This run uses the ASAP7 PDK with modified .lib files. The gates' delay, capacitance and power values were changed, so the results differ from those of the original ASAP7. The other PDK files (.lef, .gds, wire RC) are unchanged.

==> src/rtl/serial_adder_pkg.sv <==
// ============================================================================
// serial_adder_pkg : shared state encoding and default width for serial_adder
// Rev 1.0
// ============================================================================
`default_nettype none

package serial_adder_pkg;

    localparam int WIDTH_DEFAULT = 8;

    typedef enum logic [1:0] {
        IDLE  = 2'd0,
        SHIFT = 2'd1,
        DONE  = 2'd2
    } state_t;

endpackage

`default_nettype wire

==> src/rtl/full_adder_cell.sv <==
// ============================================================================
// full_adder_cell : one-bit combinational full adder from two half-adder stages
// Rev 1.0
// ============================================================================
`default_nettype none

module full_adder_cell (
    input  logic a,
    input  logic b,
    input  logic cin,
    output logic s,
    output logic co
);

    logic ha0_s;
    logic ha0_c;
    logic ha1_c;

    assign ha0_s = a ^ b;
    assign ha0_c = a & b;
    assign s     = ha0_s ^ cin;
    assign ha1_c = ha0_s & cin;
    assign co    = ha0_c | ha1_c;

endmodule

`default_nettype wire

==> src/rtl/serial_adder.sv <==
// ============================================================================
// serial_adder : bit-serial LSB-first adder, one bit per clock, registered I/O
// Rev 1.0
// ============================================================================
`default_nettype none

module serial_adder
    import serial_adder_pkg::*;
#(
    parameter int WIDTH = WIDTH_DEFAULT
) (
    input  logic             clk,
    input  logic             rst,
    input  logic             start,
    input  logic [WIDTH-1:0] a,
    input  logic [WIDTH-1:0] b,
    input  logic             cin,
    output logic             busy,
    output logic             done,
    output logic [WIDTH-1:0] sum,
    output logic             cout
);

    localparam int CW = (WIDTH > 1) ? $clog2(WIDTH) : 1;

    state_t           state;
    state_t           state_next;
    logic [WIDTH-1:0] a_sr;
    logic [WIDTH-1:0] b_sr;
    logic [WIDTH-1:0] res_sr;
    logic [WIDTH-1:0] res_next;
    logic             carry;
    logic [CW-1:0]    cnt;
    logic             cell_s;
    logic             cell_co;
    logic             last_bit;
    logic             accept;

    assign last_bit = (cnt == CW'(WIDTH - 1));
    assign accept   = start && (state != SHIFT);

    full_adder_cell u_fa (
        .a   (a_sr[0]),
        .b   (b_sr[0]),
        .cin (carry),
        .s   (cell_s),
        .co  (cell_co)
    );

    // Cell sum enters at the MSB so the LSB-first result lands right-aligned.
    generate
        if (WIDTH == 1) begin : g_res_w1
            assign res_next = cell_s;
        end else begin : g_res_wn
            assign res_next = {cell_s, res_sr[WIDTH-1:1]};
        end
    endgenerate

    always_comb begin
        state_next = state;
        case (state)
            IDLE:    if (start) state_next = SHIFT;
            SHIFT:   if (last_bit) state_next = DONE;
            DONE:    state_next = start ? SHIFT : IDLE;
            default: state_next = IDLE;
        endcase
    end

    always_ff @(posedge clk or posedge rst) begin
        if (rst) begin
            state  <= IDLE;
            busy   <= 1'b0;
            done   <= 1'b0;
            sum    <= '0;
            cout   <= 1'b0;
            a_sr   <= '0;
            b_sr   <= '0;
            res_sr <= '0;
            carry  <= 1'b0;
            cnt    <= '0;
        end else begin
            state <= state_next;
            busy  <= (state_next == SHIFT);
            done  <= (state_next == DONE);
            if (accept) begin
                a_sr   <= a;
                b_sr   <= b;
                carry  <= cin;
                cnt    <= '0;
                res_sr <= '0;
            end else if (state == SHIFT) begin
                a_sr   <= a_sr >> 1;
                b_sr   <= b_sr >> 1;
                carry  <= cell_co;
                cnt    <= cnt + 1'b1;
                res_sr <= res_next;
                // Outputs update only once the final bit is in.
                if (last_bit) begin
                    sum  <= res_next;
                    cout <= cell_co;
                end
            end
        end
    end

endmodule

`default_nettype wire

==> config.mk <==
export PLATFORM = asap7
export DESIGN_NAME = serial_adder
export DESIGN_NICKNAME = d
export VERILOG_FILES = /design/src/rtl/serial_adder_pkg.sv /design/src/rtl/full_adder_cell.sv /design/src/rtl/serial_adder.sv
export SDC_FILE = /design/constraint.sdc
export NUM_CORES = 1
export LEC_CHECK = 0
export ABC_AREA = 1
export BUFFER_PORTS_ARGS = -buffer_cell BUFx3_ASAP7_75t_R
export CORE_ASPECT_RATIO = 1.2
export CORE_MARGIN = 0.5
export CORE_UTILIZATION = 38
export CORNER = TC
export DETAILED_ROUTE_END_ITERATION = 12
export PLACE_DENSITY_LB_ADDON = 0.25
export SYNTH_ARGS = -nofsm -noshare
export SYNTH_HDL_FRONTEND = slang
export SYNTH_HIERARCHICAL = 1
export SYNTH_MINIMUM_KEEP_SIZE = 0
export SYNTH_SLANG_ARGS = --single-unit
export TC_NLDM_LIB_FILES = /design/modified/asap7sc7p5t_AO_RVT_TT_nldm_211120.lib /design/modified/asap7sc7p5t_INVBUF_RVT_TT_nldm_220122.lib /design/modified/asap7sc7p5t_OA_RVT_TT_nldm_211120.lib /design/modified/asap7sc7p5t_SIMPLE_RVT_TT_nldm_211120.lib /design/modified/asap7sc7p5t_SEQ_RVT_TT_nldm_220123.lib
==> constraint.sdc <==
# times in ps, capacitances in fF
create_clock -name clk -period 310 [get_ports clk]
set_input_delay 62 -clock clk [delete_from_list [all_inputs] [get_ports clk]]
set_output_delay 62 -clock clk [all_outputs]
set_load 5 [all_outputs]
==> asap7_excerpts/config.mk <==
# Some lines of asap7/config.mk
# The design's config.mk overrides what is set with ?=.
export DONT_USE_CELLS          = *x1p*_ASAP7* *xp*_ASAP7*
export DONT_USE_CELLS          += SDF* ICG*
export PLACE_DENSITY ?= 0.60
export MIN_ROUTING_LAYER       ?= M2
export MIN_CLK_ROUTING_LAYER   ?= M4
export MAX_ROUTING_LAYER       ?= M7
==> asap7_excerpts/tech.lef <==
# Some lines of asap7/lef/asap7_tech_1x_201209.lef
LAYER M2
  TYPE ROUTING ;
  DIRECTION HORIZONTAL ;
  WIDTH 0.018 ;
  PITCH 0.045 0.036 ;
END M2
LAYER M3
  TYPE ROUTING ;
  DIRECTION VERTICAL ;
  PITCH 0.036 ;
  WIDTH 0.018 ;
END M3
LAYER M4
  TYPE ROUTING ;
  DIRECTION HORIZONTAL ;
  PITCH 0.048 ;
  WIDTH 0.024 ;
END M4
LAYER M5
  TYPE ROUTING ;
  DIRECTION VERTICAL ;
  PITCH 0.048 ;
  WIDTH 0.024 ;
END M5
LAYER M6
  TYPE ROUTING ;
  DIRECTION HORIZONTAL ;
  PITCH 0.064 ;
  WIDTH 0.032 ;
END M6
LAYER M7
  TYPE ROUTING ;
  DIRECTION VERTICAL ;
  PITCH 0.064 ;
  WIDTH 0.032 ;
  TYPE ROUTING ;
  DIRECTION VERTICAL ;
END M7
# Some lines of asap7/lef/asap7sc7p5t_28_R_1x_220121a.lef
SITE asap7sc7p5t
  CLASS CORE ;
  SIZE 0.054 BY 0.270 ;
END asap7sc7p5t
==> asap7_excerpts/setRC.tcl <==
# Some lines of asap7/setRC.tcl
# Resistance in kohm and capacitance in fF, per um of wire. Final timing uses extracted values instead.
set_layer_rc -layer M2 -resistance 4.62311E-02 -capacitance 1.84542E-01
set_layer_rc -layer M3 -resistance 3.63251E-02 -capacitance 1.53955E-01
set_layer_rc -layer M4 -resistance 2.03083E-02 -capacitance 1.89434E-01
set_layer_rc -layer M5 -resistance 1.93005E-02 -capacitance 1.71593E-01
set_layer_rc -layer M6 -resistance 1.18619E-02 -capacitance 1.76146E-01
set_layer_rc -layer M7 -resistance 1.25311E-02 -capacitance 1.47030E-01
set_wire_rc -signal -resistance 3.23151E-02 -capacitance 1.73323E-01
set_wire_rc -clock -resistance 5.13971E-02 -capacitance 1.44549E-01
==> asap7_excerpts/modified/cells.lib <==
/* modified .lib (not the original values) */
/* Excerpt of the modified library that the flow read. It holds, for a selection of cell families,
   the type with the most total area after synthesis of the first run. Some cells of the worst setup
   path after layout of the first run are included. Delay tables are given for some arcs of that
   path, cut to the rows and columns near its slews and loads. The other tables are samples, cut to
   their first index points. Units and nominal conditions, the same in each file, are given once.
   Other cells, attributes and tables are omitted. */
/* /design/modified/asap7sc7p5t_AO_RVT_TT_nldm_211120.lib (modified) */
library (asap7sc7p5t_AO_RVT_TT_nldm_211120) {
  delay_model : table_lookup;
  capacitive_load_unit (1,ff);
  leakage_power_unit : "1pW";
  time_unit : "1ps";
  voltage_unit : "1V";
  nom_voltage : 0.7;
  lu_table_template (delay_template_7x7_x1) {
    variable_1 : input_net_transition;
    variable_2 : total_output_net_capacitance;
  }
  cell (AOI21x1_ASAP7_75t_R) {
    area : 0.11664;
    leakage_power () {
      value : 77.445;
    }
    pin (Y) {
      direction : output;
      function : "(!A1 * !B) + (!A2 * !B)";
      max_capacitance : 23.04;
      timing () {
        related_pin : "A1";
        timing_sense : negative_unate;
        timing_type : combinational;
        cell_rise (delay_template_7x7_x1) {
          index_1 ("5, 10");
          index_2 ("0.36, 0.72");
          values ( \
            "9.53983, 11.3239", \
            "10.996, 12.7631" \
          );
        }
      }
    }
    pin (A1) {
      direction : input;
      capacitance : 1.46853;
    }
    pin (A2) {
      direction : input;
      capacitance : 1.27154;
    }
    pin (B) {
      direction : input;
      capacitance : 1.49737;
    }
  }
}
/* /design/modified/asap7sc7p5t_INVBUF_RVT_TT_nldm_220122.lib (modified) */
library (asap7sc7p5t_INVBUF_RVT_TT_nldm_211120) {
  lu_table_template (delay_template_7x7_x1) {
    variable_1 : input_net_transition;
    variable_2 : total_output_net_capacitance;
  }
  power_lut_template (power_template_7x7_x1) {
    variable_1 : input_transition_time;
    variable_2 : total_output_net_capacitance;
  }
  cell (BUFx6f_ASAP7_75t_R) {
    area : 0.1458;
    leakage_power () {
      value : 225.1;
    }
    pin (Y) {
      direction : output;
      function : "A";
      max_capacitance : 184.32;
      timing () {
        related_pin : "A";
        timing_sense : positive_unate;
        timing_type : combinational;
        cell_rise (delay_template_7x7_x1) {
          index_1 ("20, 40");
          index_2 ("2.88, 5.76, 11.52");
          values ( \
            "26.4322, 29.6571, 35.34", \
            "33.1118, 36.4355, 42.1808" \
          );
        }
      }
    }
    pin (A) {
      direction : input;
      capacitance : 1.4675;
    }
  }
  cell (INVx1_ASAP7_75t_R) {
    area : 0.04374;
    leakage_power () {
      value : 33.2532;
    }
    pin (Y) {
      direction : output;
      function : "!A";
      max_capacitance : 46.08;
      internal_power () {
        related_pin : "A";
        rise_power (power_template_7x7_x1) {
          index_1 ("5, 10");
          index_2 ("0.72, 1.44");
          values ( \
            "0.0741614, 0.0761018", \
            "0.0709046, 0.0727352" \
          );
        }
      }
    }
    pin (A) {
      direction : input;
      capacitance : 0.650924;
    }
  }
  cell (INVx3_ASAP7_75t_R) {
    area : 0.0729;
    pin (Y) {
      direction : output;
      function : "!A";
      max_capacitance : 92.16;
      timing () {
        related_pin : "A";
        timing_sense : negative_unate;
        timing_type : combinational;
        cell_rise (delay_template_7x7_x1) {
          index_1 ("40, 80, 160");
          index_2 ("5.76, 11.52, 23.04");
          values ( \
            "18.7956, 26.164, 38.5814", \
            "25.523, 35.7587, 50.7544", \
            "34.8305, 48.9782, 69.9187" \
          );
        }
      }
    }
    pin (A) {
      direction : input;
      capacitance : 1.8552;
    }
  }
}
/* /design/modified/asap7sc7p5t_OA_RVT_TT_nldm_211120.lib (modified) */
library (asap7sc7p5t_OA_RVT_TT_nldm_211120) {
  lu_table_template (delay_template_7x7_x1) {
    variable_1 : input_net_transition;
    variable_2 : total_output_net_capacitance;
  }
  cell (OAI22x1_ASAP7_75t_R) {
    area : 0.1458;
    leakage_power () {
      value : 112.604;
    }
    pin (Y) {
      direction : output;
      function : "(!A1 * !A2) + (!B1 * !B2)";
      max_capacitance : 46.08;
      timing () {
        related_pin : "A1";
        timing_sense : negative_unate;
        timing_type : combinational;
        cell_rise (delay_template_7x7_x1) {
          index_1 ("5, 10, 20");
          index_2 ("0.72, 1.44, 2.88");
          values ( \
            "9.80789, 12.6156, 18.0978", \
            "10.9911, 13.8072, 19.3341", \
            "13.16, 16.2333, 21.7911" \
          );
        }
      }
    }
    pin (A1) {
      direction : input;
      capacitance : 1.12378;
    }
    pin (A2) {
      direction : input;
      capacitance : 1.26861;
    }
    pin (B1) {
      direction : input;
      capacitance : 1.02769;
    }
    pin (B2) {
      direction : input;
      capacitance : 1.17788;
    }
  }
}
/* /design/modified/asap7sc7p5t_SIMPLE_RVT_TT_nldm_211120.lib (modified) */
library (asap7sc7p5t_SIMPLE_RVT_TT_nldm_211120) {
  lu_table_template (delay_template_7x7_x1) {
    variable_1 : input_net_transition;
    variable_2 : total_output_net_capacitance;
  }
  power_lut_template (power_template_7x7_x1) {
    variable_1 : input_transition_time;
    variable_2 : total_output_net_capacitance;
  }
  cell (FAx1_ASAP7_75t_R) {
    area : 0.20412;
    leakage_power () {
      value : 103.973;
    }
    pin (CON) {
      direction : output;
      function : "(!A * !B) + (!A * !CI) + (!B * !CI)";
      max_capacitance : 46.08;
      timing () {
        related_pin : "A";
        timing_sense : negative_unate;
        timing_type : combinational;
        cell_rise (delay_template_7x7_x1) {
          index_1 ("5, 10");
          index_2 ("0.72, 1.44");
          values ( \
            "25.4524, 32.9187", \
            "27.5725, 35.1101" \
          );
        }
      }
    }
    pin (SN) {
      direction : output;
      function : "(A * B * !CI) + (A * !B * CI) + (!A * B * CI) + (!A * !B * !CI)";
      max_capacitance : 46.08;
    }
    pin (A) {
      direction : input;
      capacitance : 2.63082;
    }
    pin (B) {
      direction : input;
      capacitance : 2.87526;
    }
    pin (CI) {
      direction : input;
      capacitance : 2.15202;
    }
  }
  cell (NAND2x1_ASAP7_75t_R) {
    area : 0.08748;
    leakage_power () {
      value : 36.4942;
    }
    pin (Y) {
      direction : output;
      function : "(!A) + (!B)";
      max_capacitance : 46.08;
      timing () {
        related_pin : "A";
        timing_sense : negative_unate;
        timing_type : combinational;
        cell_rise (delay_template_7x7_x1) {
          index_1 ("5, 10");
          index_2 ("0.72, 1.44");
          values ( \
            "9.23562, 11.8738", \
            "10.7623, 13.4871" \
          );
        }
      }
    }
    pin (A) {
      direction : input;
      capacitance : 1.40606;
    }
    pin (B) {
      direction : input;
      capacitance : 1.40627;
    }
  }
  cell (NOR2x1_ASAP7_75t_R) {
    area : 0.08748;
    leakage_power () {
      value : 72.2153;
    }
    pin (Y) {
      direction : output;
      function : "(!A * !B)";
      max_capacitance : 46.08;
      timing () {
        related_pin : "A";
        timing_sense : negative_unate;
        timing_type : combinational;
        cell_rise (delay_template_7x7_x1) {
          index_1 ("5, 10");
          index_2 ("0.72, 1.44, 2.88");
          values ( \
            "9.21118, 11.9957, 17.4812", \
            "10.7035, 13.51, 19.024" \
          );
        }
      }
      internal_power () {
        related_pin : "B";
        rise_power (power_template_7x7_x1) {
          index_1 ("5, 10");
          index_2 ("0.72, 1.44, 2.88");
          values ( \
            "0.136849, 0.139531, 0.141458", \
            "0.13251, 0.136637, 0.137782" \
          );
        }
      }
    }
    pin (A) {
      direction : input;
      capacitance : 0.941278;
    }
    pin (B) {
      direction : input;
      capacitance : 0.956149;
    }
  }
  cell (TIEHIx1_ASAP7_75t_R) {
    area : 0.04374;
    leakage_power () {
      value : 0.640088;
    }
    pin (H) {
      direction : output;
      function : "1";
    }
  }
  cell (XNOR2x2_ASAP7_75t_R) {
    area : 0.16038;
    leakage_power () {
      value : 184.499;
    }
    pin (Y) {
      direction : output;
      function : "(A * B) + (!A * !B)";
      max_capacitance : 92.16;
      timing () {
        related_pin : "A";
        timing_sense : positive_unate;
        timing_type : combinational;
        when : "B";
        cell_rise (delay_template_7x7_x1) {
          index_1 ("5, 10");
          index_2 ("1.44, 2.88");
          values ( \
            "18.3222, 21.4143", \
            "19.2882, 22.3799" \
          );
        }
      }
    }
    pin (A) {
      direction : input;
      capacitance : 1.03101;
    }
    pin (B) {
      direction : input;
      capacitance : 0.996769;
    }
  }
}
/* /design/modified/asap7sc7p5t_SEQ_RVT_TT_nldm_220123.lib (modified) */
library (asap7sc7p5t_SEQ_RVT_TT_nldm_220123) {
  lu_table_template (delay_template_7x7) {
    variable_1 : input_net_transition;
    variable_2 : total_output_net_capacitance;
  }
  power_lut_template (passive_power_template_7x1) {
    variable_1 : input_transition_time;
  }
  cell (DFFASRHQNx1_ASAP7_75t_R) {
    area : 0.37908;
    leakage_power () {
      value : 201.988;
    }
    pin (QN) {
      direction : output;
      function : "IQN";
      max_capacitance : 46.08;
      timing () {
        related_pin : "CLK";
        timing_sense : non_unate;
        timing_type : rising_edge;
        cell_fall (delay_template_7x7) {
          index_1 ("40, 80");
          index_2 ("1.44, 2.88");
          values ( \
            "97.8123, 110.723", \
            "109.482, 122.396" \
          );
        }
      }
    }
    pin (CLK) {
      direction : input;
      capacitance : 0.536963;
      internal_power () {
        when : "(!D * !RESETN * !SETN * !QN)";
        rise_power (passive_power_template_7x1) {
          index_1 ("5, 10");
          values ( \
            "0.218951, 0.216569" \
          );
        }
      }
    }
    pin (D) {
      direction : input;
      capacitance : 0.651548;
    }
    pin (RESETN) {
      direction : input;
      capacitance : 0.858156;
    }
    pin (SETN) {
      direction : input;
      capacitance : 1.25216;
    }
    ff (IQN,IQNN) {
      clear : "!SETN";
      clocked_on : "CLK";
      next_state : "!D";
      preset : "!RESETN";
    }
  }
}
(results with the modified .lib)
# == Word-level counts from Yosys, hierarchy flattened ==
# Index checks and enable logic that the tools add are counted.
# op_classes
addsub,1
n_mul,0
div,0
n_lt_le_gt_ge,0
eq_ne,6
n_shift,0
muxes,14
bitwise_logic,6
reduce_logical,4
# ops
op,count
$mux W8,6
$mux W3,2
$pmux W2 S3,1
$eq A2 B1 Y1 const B,2
$eq A2 B2 Y1 const B,2
$mux W2,2
$add A3 B1 Y3 const B,1
$eq A3 B3 Y1 const B,1
$mux W1,3
$reduce_and A3 Y1,1
$and A1 B1 Y1,2
$logic_not A2 Y1,1
$ne A2 B1 Y1 const B,1
$reduce_bool A2 Y1,1
$xor A1 B1 Y1,2
$logic_and A1 B1 Y1,1
$not A1 Y1,1
$or A1 B1 Y1,1
# totals
ff_bits,41
latchBits,0
ramBits,0
rom_bits,0
in_bits,20
elab_cells,41
mem_count,0

# == Longest topological paths before layout ==
# Gate-level depths: netlist of the first run.
# depth
depth_word,5
depth_mapped,7

# == Hierarchy ==
# Netlist of the first run, hierarchy kept.
# by_module_without_submodules
module,n_inst,cells_per_inst,area_per_inst_um2,seq_area_each_um2
serial_adder,1,233,31.682,14.405
full_adder_cell,1,3,0.321,0.000

# == Least setup slack after synthesis of the first run ==
# OpenSTA, ideal clock, no wires.
# synth_path
path_kind,flip-flop to flip-flop
from,reg state[0]
to,reg a_sr[1]
setup_time_ps,12.4
arrival_time_ps,256.4
required_time_ps,297.6
slack_ps,41.1
path_stages_with_launch,6
path_buffers,1
synth_period_minus_slack_ps,268.9
path_cell_list,DFFASRHQNx1 > OAI21x1 > BUFx6f > NOR2x1 > INVx2 > NAND2x2
# synth_via
elab_chain_len,3
elab_cells_between_ends,5
# synth_lines
element,line,text
"start, declared",serial_adder.sv:26,state_t state;
"start signal, assigned",serial_adder.sv:82,state <= state_next;
$ne A2 B1 Y1,serial_adder.sv:40,assign accept = start && (state != SHIFT);
$logic_and A1 B1 Y1,serial_adder.sv:40,
$mux W8 or $reduce_bool A2 Y1 (tied branches),-,
"end signal, assigned",serial_adder.sv:92,a_sr <= a_sr >> 1;
"end, declared",serial_adder.sv:28,logic [WIDTH-1:0] a_sr;
# Parallel ways exist; a longest one is shown, timed or not.
# A chain may end at the register's enable or synchronous reset.

# == Worst setup path in the final report of the first run ==
# layout_path
from,reg done
to,out done
# layout_rtl
element,line,text
"start, declared",serial_adder.sv:19,"output logic done,"
"start signal, assigned",serial_adder.sv:84,done <= (state_next == DONE);
# No word-level cell between the ends.

# == The excerpt's cells in the synthesized netlist of the first run ==
# synth_cell_usage
cell,count,total_area_um2
DFFASRHQNx1,38,14.405
NOR2x1,67,5.861
INVx1,50,2.187
OAI22x1,11,1.604
NAND2x1,15,1.312
AOI21x1,6,0.700
BUFx6f,4,0.583
FAx1,1,0.204
XNOR2x2,1,0.160
INVx3,1,0.073
TIEHIx1,1,0.044
types not in the excerpt (8),41,4.870
total,236,32.003

# == Worst setup path after layout of the first run, arc by arc ==
# With extracted wires. A load is pins plus wire; the timer also models wire resistance, so a delay can differ from the table's value at that load.
# layout_launch
path_kind,flip-flop to output port
launch_clock_arrival_ps,77.7
# layout_path_arcs
cell,arc,edges,wire_delay_in_ps,in_slew_ps,fanout,load_cap_fF,cell_delay_ps
DFFASRHQNx1,CLK -> QN,rise -> fall,0.0,53.5,1,2.02,106.8
INVx3,A -> Y,fall -> rise,0.2,46.3,4,6.14,20.1
BUFx6f,A -> Y,rise -> rise,0.3,24.2,1,5.09,30.1
# layout_capture
arrival_time_ps,235.7
required_time_ps,248.0
slack_ps,12.3

(results with the modified .lib)
==> results.ini, run 1 <==
[detailed_routing]
wl_per_cell_um = 1.12
drtIter0Drc = 43
drt_first_pass_iters = 2
drcViolationCount = 0
ant_nets = 0
num_vias = 1965
routed_wl_um = 453
via_per_inst = 4.88

[yosys]
ys_ff_latch = 38
async_reset_ff_frac = 1.00
synth.top_cell.area_share = 0.450
syn_area_per_cell_um2 = 0.136
synth_cell_types = 19
ys_top_cells_by_area = DFFASRHQNx1 (45%), NOR2x1 (18%), INVx1 (6.8%), OAI22x1 (5.0%), NAND2x1 (4.1%)
ys.flop_type = DFFASRHQNx1
synth_common_cells = NOR2x1 (67), INVx1 (50), DFFASRHQNx1 (38)
synth_most_common_cell = NOR2x1
synthCells = 236
netlist_area_um2 = 32.0
seq_area_frac_synth = 0.450
yosys_warnings = 33
synth_top_area_cell = DFFASRHQNx1

[timing]
max_freq_mhz = 3360
rsz0062_at_grt = false
min_period_over_period = 0.960
period_needed_ps = 298
finalSetupTns_ps = 0
tightestPinTransition_ps = 170
final-hold-violation-count = 0
fin_ws_ps = 12.3
slew-limit-headroom = 0.467
skew_ps = 7.78
slew_viol_final = 0
finalSetupViolations = 0

[layout]
seq_area_um2 = 14.4
layout.nets = 349
utilization = 0.485
drive_above_1_share = 0.252
multi_input_area_um2 = 13.7
diodes = 0
area_growth_pct = 25.9
nFillCells = 445

[global_route]
grt.total_usage = 0.0603
grt_max_degree = 39
grt_pass1_wl_um = 807
overflow = 0
grt_pass1_vias = 1958

[cts]
clock_path_buffers = 2
clk_pin_slew_ps = 53
root_buffer = BUFx2
insertion_delay_ps = 78
htree_levels = 2
cts_buffers = 5
cts_tree = done
clock-sinks = 38

[worst_hold_path]
hp-class = in -> reg

[critical_path]
required_ps = 248
startpoint_type = flop
worstPathArrival_ps = 236
critical_path_peak_fanout = 4
cp-end-kind = output port
worst-setup-path-type = reg -> out

[die]
die_area_um2 = 104
rows = 37
die_h_um = 11.1
core-area_um2 = 83.1
io_pins = 31
dieWidth_um = 9.38
start_util = 0.385

[placement]
place_ws_ps = 16.9
place.gp.congestion = 0.502
hpwl_um = 324
portBuffers = 30

[power_and_ir_drop]
powerDensity_nw_per_um2 = 16200
peakVddDrop_v = 0.00352
power_leakage_nw = 16.5

[job]
cap_violations = 0

[outcome]
status = finished clean

[cells in the final DEF (no fill, tap or decap), drive strengths merged]
cell / synthesis / final
NAND2: 21 / 21
NOR2: 70 / 70
BUF: 9 / 62
OAI22: 11 / 11
OAI21: 8 / 8
INV: 60 / 63
AOI21: 6 / 6
FA: 1 / 1
DFFASRHQN: 38 / 38
NAND3: 3 / 3
TIEHI: 1 / 38
NOR3: 7 / 7
XNOR2: 1 / 1
[state kept, by name, indices dropped and copies added (netlist names)]
register	cells
a_sr	8
b_sr	8
carry	1
cnt	3
cout	1
done	1
res_sr	7
state	1
sum	8
[what timing repair did]
action / CTS / global route
hold buffers: 12 / 3
setup buffers: 1 / 0
cloned: 0 / 0
endpoints found under the setup margin: 1 / 1
gates resized for setup: 0 / 2
endpoints found under the hold margin: 21 / 3
pin swaps: 0 / 0
[stage by stage]
step	cells	cell area [µm²]	power, mW	hold slack, ps
2_1_floorplan	273	33.6	0.532	60.8
3_3_place_gp	379	38.5	0.585	77.7
3_5_place_dp	379	38.5	0.588	78.5
4_1_cts	400	40.0	0.657	0.0833
5_1_grt	403	40.3	0.683	0.589
6_report	403	40.3	0.651	3.01
[worst max-delay path, cell delays in order (launching register included)]
cell and delay (ps):
DFFASRHQNx1 107, INVx3 20, BUFx6f 30
[routing by layer]
layer | track usage | vias up | share of wire | wire [µm]
M1 | - | 827 | - | -
M2 | 0.131 | 1061 | 0.40 | 183
M3 | 0.130 | 61 | 0.52 | 236
M4 | 0.0179 | 16 | 0.053 | 24
M5 | 0.0143 | 0 | 0.018 | 8
M6 | 0 | 0 | 0 | 0
M7 | 0 | - | 0 | 0
[layout make-up]
| type | instances | share of cell area |
|---|---|---|
| multi-input cells | 128 | 0.340 |
| repair buffers | 57 | 0.126 |
| clock inverters | 3 | 0.00398 |
| inverters | 60 | 0.0691 |
| tie cells | 38 | 0.0413 |
| clock buffers | 5 | 0.00905 |
| well taps | 74 | 0.0536 |
| flip-flops and latches | 38 | 0.358 |
[final timing paths]
check	from	endpoint	slack, ps	depth (start not counted)
setup reg to reg	state[0]$_DFF_PP0_	b_sr[4]$_DFFE_PP0P_	16	7
setup / recovery	done$_DFF_PP0_	done	12	2
max in group asynchronous	rst	res_sr[1]$_DFFE_PP0P_	246	4
hold / removal	a[4]	a_sr[4]$_DFFE_PP0P_	3	5
hold reg to reg	a_sr[7]$_DFFE_PP0P_	a_sr[7]$_DFFE_PP0P_	75	1
min in group asynchronous	rst	a_sr[4]$_DFFE_PP0P_	22	4
[where the power goes]
part           switching, mW  internal [mW]
Clock                 0.0537         0.0128
Combinational          0.265         0.0950
Sequential            0.0473          0.177
Total                  0.366          0.285
[kinds of logic after synthesis]
group,synth area share
flops,0.450
buf+inv,0.121
compound gates,0.101
other cells,0.00137
simple gates,0.315
fa+ha+maj,0.00638
xor+xnor,0.00501
Power figures use the tool's default switching activity.
==> inputs of run 2 (changes only) <==
Settings changed: HOLD_SLACK_MARGIN set to 12.0.
(results with the modified .lib)
==> run 2 against run 1 <==
Maximum frequency hardly changed. Worst setup slack is essentially flat. Largest cell class unchanged. Routed wire length is 0.88% higher. Utilization is 0.53 points higher. Global-route usage rose by 0.10 points. Combinational power hardly changed. Critical endpoint unchanged. Largest power group unchanged.
==> results.ini, run 2 (synthesized netlist as in run 1, its figures left out) <==
[critical_path]
r2r_cells = 7  ; unchanged
crit_buf_inv = 2  ; unchanged
required_ps = 248  ; about the same
path_cells = INVx3 > BUFx6f
cp_slowest_cell = DFFASRHQNx1
startpoint_type = flop
critPathMaxStageDelay_ps = 107  ; about the same
path_depth = 2  ; unchanged
timing.rr.start = state[0]$_DFF_PP0_
crit_family = flip-flops
endpoint = done
worst-setup-path-type = reg -> out
worstPathArrival_ps = 236  ; about the same
critical_path_peak_fanout = 4  ; unchanged
r2r_setup_slack_ps = 15  ; about the same
crit_start = done$_DFF_PP0_
r2r-end = b_sr[4]$_DFFE_PP0P_
cp-end-kind = output port

[detailed_routing]
drt-m2-wl_um = 183  ; unchanged
drcViolationCount = 0  ; unchanged
drtIter0Drc = 51  ; +19%
ant_nets = 0  ; unchanged
routed_wl_um = 457  ; +0.88%
wl_m3_um = 238  ; +0.85%
via_per_inst = 4.87  ; -0.16%
m4_length_um = 26  ; +8.3%
wl_per_cell_um = 1.12  ; -0.60%
drt_first_pass_iters = 2  ; unchanged
num_vias = 1991  ; +1.3%

[die]
dieWidth_um = 9.38  ; unchanged
io_pins = 31  ; unchanged
die_h_um = 11.1  ; unchanged
start_util = 0.385  ; unchanged
die_area_um2 = 104  ; unchanged
core-area_um2 = 83.1  ; unchanged
rows = 37  ; unchanged

[cts]
htree_levels = 2  ; unchanged
clock_path_buffers = 2  ; unchanged
clk_pin_slew_ps = 53  ; about the same
clock-sinks = 38  ; unchanged
insertion_delay_ps = 78  ; about the same
cts_buffers = 5  ; unchanged
cts_tree = done
root_buffer = BUFx2

[timing]
slew_viol_final = 0  ; unchanged
min_period_over_period = 0.960  ; about the same
finalSetupViolations = 0  ; unchanged
tightestPinTransition_ps = 171  ; +0.203 ps
period_needed_ps = 298  ; +0.0179 ps
finalSetupTns_ps = 0  ; unchanged
rsz0062_at_grt = false
final-hold-violation-count = 0  ; unchanged
skew_ps = 7.72  ; -0.0613 ps
max_freq_mhz = 3360  ; about the same
slew-limit-headroom = 0.467  ; -0.000634

[global_route]
grt_max_degree = 39  ; unchanged
grt_pass1_wl_um = 825  ; +2.2%
grt.total_usage = 0.0614  ; +0.00105
grt_pass1_vias = 2014  ; +2.9%
overflow = 0  ; unchanged

[layout]
fin_area_um2 = 40.7  ; +1.1%
final_common_cell = NOR2x1
drive_above_1_share = 0.266  ; +0.0134
final_cell_count_no_fill = 409  ; +1.5%
diodes = 0  ; unchanged
final_cell_mix = NOR2x1 (67), INVx1 (52), DFFASRHQNx1 (38), TIEHIx1 (38), BUFx3 (37)
reg_top3 = a_sr (8), b_sr (8), sum (8)
layout.nets = 355  ; +1.7%
area_growth_pct = 27.2

[job]
cap_violations = 0  ; unchanged

[power_and_ir_drop]
peakVddDrop_v = 0.00352  ; about the same
power_leakage_nw = 16.7  ; +1.4%
powerDensity_nw_per_um2 = 16000  ; -0.92%

[placement]
portBuffers = 30  ; unchanged
placedCellCount = 379  ; unchanged
hpwl_um = 324  ; unchanged
place_area_um2 = 38.5  ; unchanged
place.gp.congestion = 0.502  ; unchanged

[outcome]
status = finished clean

[worst_hold_path]
hp-class = in -> reg

-- run 2: changes by cell type in the layout (fill, tap and decap cells not counted), sizes merged --
cell and delta:
BUF +6
-- run 2: worst min-delay path, delay by kind of cell --
kind,cells,cell delay [ps]
buffers and inverters,3,56
AOI/OAI and AO/OA,1,10
-- run 2: power breakdown --
part           switching, mW  internal [mW]  total, mW
combinational          0.265         0.0956      0.361
sequential            0.0473          0.177      0.224
clock                 0.0537         0.0128     0.0665
-- run 2: stage by stage --
stage	power [mW]	worst slack, ps	hold WS [ps]	utilization
final	0.652	12.3	19.4	0.490
after global placement	0.585	20.0	77.7	0.464
after detailed placement	0.588	16.9	78.5	0.464
after global routing	0.684	2.22	15.8	0.490
after CTS	0.658	4.50	18.1	0.489
after floorplan	0.532	41.1	60.8	-
-- run 2: cell type report --
type / instances / area, µm²
well taps: 74 / 2.16
clock buffers: 5 / 0.365
multi-input cells: 128 / 13.7
flip-flops and latches: 38 / 14.4
tie cells: 38 / 1.66
fillers: 450 / 42.4
inverters: 60 / 2.78
clock inverters: 3 / 0.160
repair buffers: 63 / 5.50
-- run 2: worst min-delay path by stage --
stage | endpoint | from | slack [ps] | cells after the start
after floorplan | a_sr[7]$_DFFE_PP0P_ | a[7] | 61 | 2
after global placement | res_sr[1]$_DFFE_PP0P_ | res_sr[1]$_DFFE_PP0P_ | 78 | 1
after detailed placement | res_sr[1]$_DFFE_PP0P_ | res_sr[1]$_DFFE_PP0P_ | 78 | 1
after CTS | state[0]$_DFF_PP0_ | start | 18 | 4
after global routing | b_sr[3]$_DFFE_PP0P_ | b[3] | 16 | 6
final | state[0]$_DFF_PP0_ | start | 19 | 4
-- run 2: metal layers --
metal | global-route usage | up-vias | part of all wire
M1 | - | 839 | -
M2 | 0.132 | 1071 | 0.40
M3 | 0.133 | 65 | 0.52
M4 | 0.0179 | 16 | 0.057
M5 | 0.0143 | 0 | 0.018
M6 | 0 | 0 | 0
M7 | 0 | - | 0
-- run 2: repair_timing --
action	4_1_cts	5_1_grt
setup buffers	1	0
hold endpoints to repair	58	0
setup endpoints to repair	1	1
hold buffers	21	0
gates resized for setup	0	2
==> inputs of run 3 (changes only) <==
Settings changed: CORE_MARGIN 0.5 to 1.2, CTS_CLUSTER_SIZE set to 12.
(results with the modified .lib)
==> run 3 against run 2 <==
Routed wire length rose by 8.3%. Count of clock-buffer cells in the layout grew 1. Sequential share of layout area up 0.32 points. Utilization increased by 0.91 points. Largest cell class unchanged.
==> results.ini, run 3 (synthesized netlist as in run 1, its figures left out) <==
[cts]
cts_resized = 0  ; unchanged
root_buffer = BUFx2
insertion_delay_ps = 78  ; about the same
htree_levels = 2  ; unchanged
clock_path_buffers = 2  ; unchanged
clk_pin_slew_ps = 54  ; about the same
cts_tree = done
clock-sinks = 38  ; unchanged
cts_buffers = 5  ; unchanged

[detailed_routing]
num_vias = 2000  ; +0.45%
via_per_inst = 4.96  ; +1.9%
routed_wl_um = 495  ; +8.3%
drcViolationCount = 0  ; unchanged
drt_first_pass_iters = 4  ; +2
drt-m2-wl_um = 187  ; +2.2%
ant_nets = 0  ; unchanged
m4_length_um = 39  ; +50%
wl_per_cell_um = 1.23  ; +9.9%
drtIter0Drc = 64  ; +25%
wl_m3_um = 254  ; +6.7%

[global_route]
grtUsagem3 = 0.108  ; -0.0249
use_m2 = 0.100  ; -0.0322
grt_max_degree = 28  ; -28%
grtUsagem4 = 0.0201  ; +0.00223
grt_pass1_wl_um = 868  ; +5.2%
top_usage_layer = M3
grt_pass1_vias = 2018  ; +0.20%
grt.total_usage = 0.0496  ; -0.0117
overflow = 0  ; unchanged

[worst_hold_path]
hp-class = in -> reg

[timing]
final-hold-violation-count = 0  ; unchanged
holdWs_ps = 19.8  ; +0.423 ps
min_period_over_period = 0.963  ; +0.00252
tightestPinTransition_ps = 171  ; -0.117 ps
max_freq_mhz = 3350  ; -0.26%
slew-limit-headroom = 0.467  ; about the same
skew_ps = 8.54  ; +0.822 ps
rsz0062_at_grt = false
finalSetupViolations = 0  ; unchanged
finalSetupTns_ps = 0  ; unchanged
slew_viol_final = 0  ; unchanged
period_needed_ps = 299  ; +0.780 ps

[layout]
final_common_cell = NOR2x1
diodes = 0  ; unchanged
layout.nets = 352  ; -0.85%
drive_above_1_share = 0.263  ; -0.00283
area_growth_pct = 26.1
final_cell_mix = NOR2x1 (67), INVx1 (50), DFFASRHQNx1 (38), TIEHIx1 (38), BUFx3 (35)
reg_top3 = a_sr (8), b_sr (8), sum (8)
nFillCells = 448  ; -0.44%

[critical_path]
critical_path_peak_fanout = 4  ; unchanged
worst-setup-path-type = reg -> out
worstPathArrival_ps = 237  ; about the same
startpoint_type = flop
cp-end-kind = output port
required_ps = 248  ; about the same

[die]
io_pins = 31  ; unchanged
start_util = 0.396  ; +0.0107
rows = 36  ; -2.7%
die_h_um = 12.5  ; +13%
die_area_um2 = 134  ; +29%
core-area_um2 = 80.8  ; -2.7%
dieWidth_um = 10.8  ; +15%

[job]
cap_violations = 0  ; unchanged

[power_and_ir_drop]
peakVddDrop_v = 0.00416  ; +18%
power_leakage_nw = 16.4  ; -2.1%
powerDensity_nw_per_um2 = 16200  ; +1.1%
totalPowerFinal_mw = 0.653  ; +0.15%

[placement]
portBuffers = 30  ; unchanged
hpwl_um = 345  ; +6.3%
place.gp.congestion = 0.517  ; +2.9%

[outcome]
status = finished clean

run 3: routing by layer:
metal / up-vias / share of wire
M3: 77 / 0.51
M7: - / 0
M6: 0 / 0
M4: 16 / 0.079
M1: 832 / -
M5: 0 / 0.028
M2: 1075 / 0.38
run 3: path summary, 6_finish.rpt:
| kind | startpoint | to | slack (ps) | depth (start not counted) |
|---|---|---|---|---|
| worst min-delay path | b[3] | b_sr[3]$_DFFE_PP0P_ | 20 | 6 |
| min in group asynchronous | rst | b_sr[4]$_DFFE_PP0P_ | 30 | 4 |
| worst min register to register | b_sr[7]$_DFFE_PP0P_ | b_sr[7]$_DFFE_PP0P_ | 75 | 1 |
| worst max register to register | cnt[1]$_DFFE_PP0P_ | sum[0]$_DFFE_PP0P_ | 16 | 3 |
| worst max-delay path | done$_DFF_PP0_ | done | 11 | 2 |
| max in group asynchronous | rst | res_sr[2]$_DFFE_PP0P_ | 165 | 5 |
run 3: layout make-up:
cell class	count	area, µm²	share of cell area
sequential	38	14.4	0.357
multi-input combinational	128	13.7	0.339
timing repair buffer	60	5.10	0.126
inverter	60	2.78	0.0690
tap	72	2.10	0.0520
tie	38	1.66	0.0412
clock buffer	6	0.539	0.0134
clock inverter	1	0.0729	0.00181
run 3: metrics by stage:
stage	utilization	worst slack [ps]	cells	instance area (µm²)
after floorplan	-	41.1	273	33.6
after global placement	0.471	19.9	373	38.1
after detailed placement	0.471	13.0	373	38.1
after CTS	0.499	8.35	403	40.4
after global routing	0.499	3.13	403	40.4
final	0.499	11.5	403	40.4
run 3: worst max-delay path, stage by stage (launching register included):
cell	delay, ps
DFFASRHQNx1	105
INVx3	18
BUFx3	35
run 3: power breakdown:
group | internal (mW) | switching (mW)
clock | 0.0194 | 0.0532
combinational | 0.0902 | 0.265
sequential | 0.177 | 0.0478
total | 0.286 | 0.366
run 3: what timing repair did:
item / CTS / global route
endpoints found under the hold margin: 30 / 0
endpoints found under the setup margin: 1 / 0
setup buffers: 1 / 0
hold buffers: 22 / 0
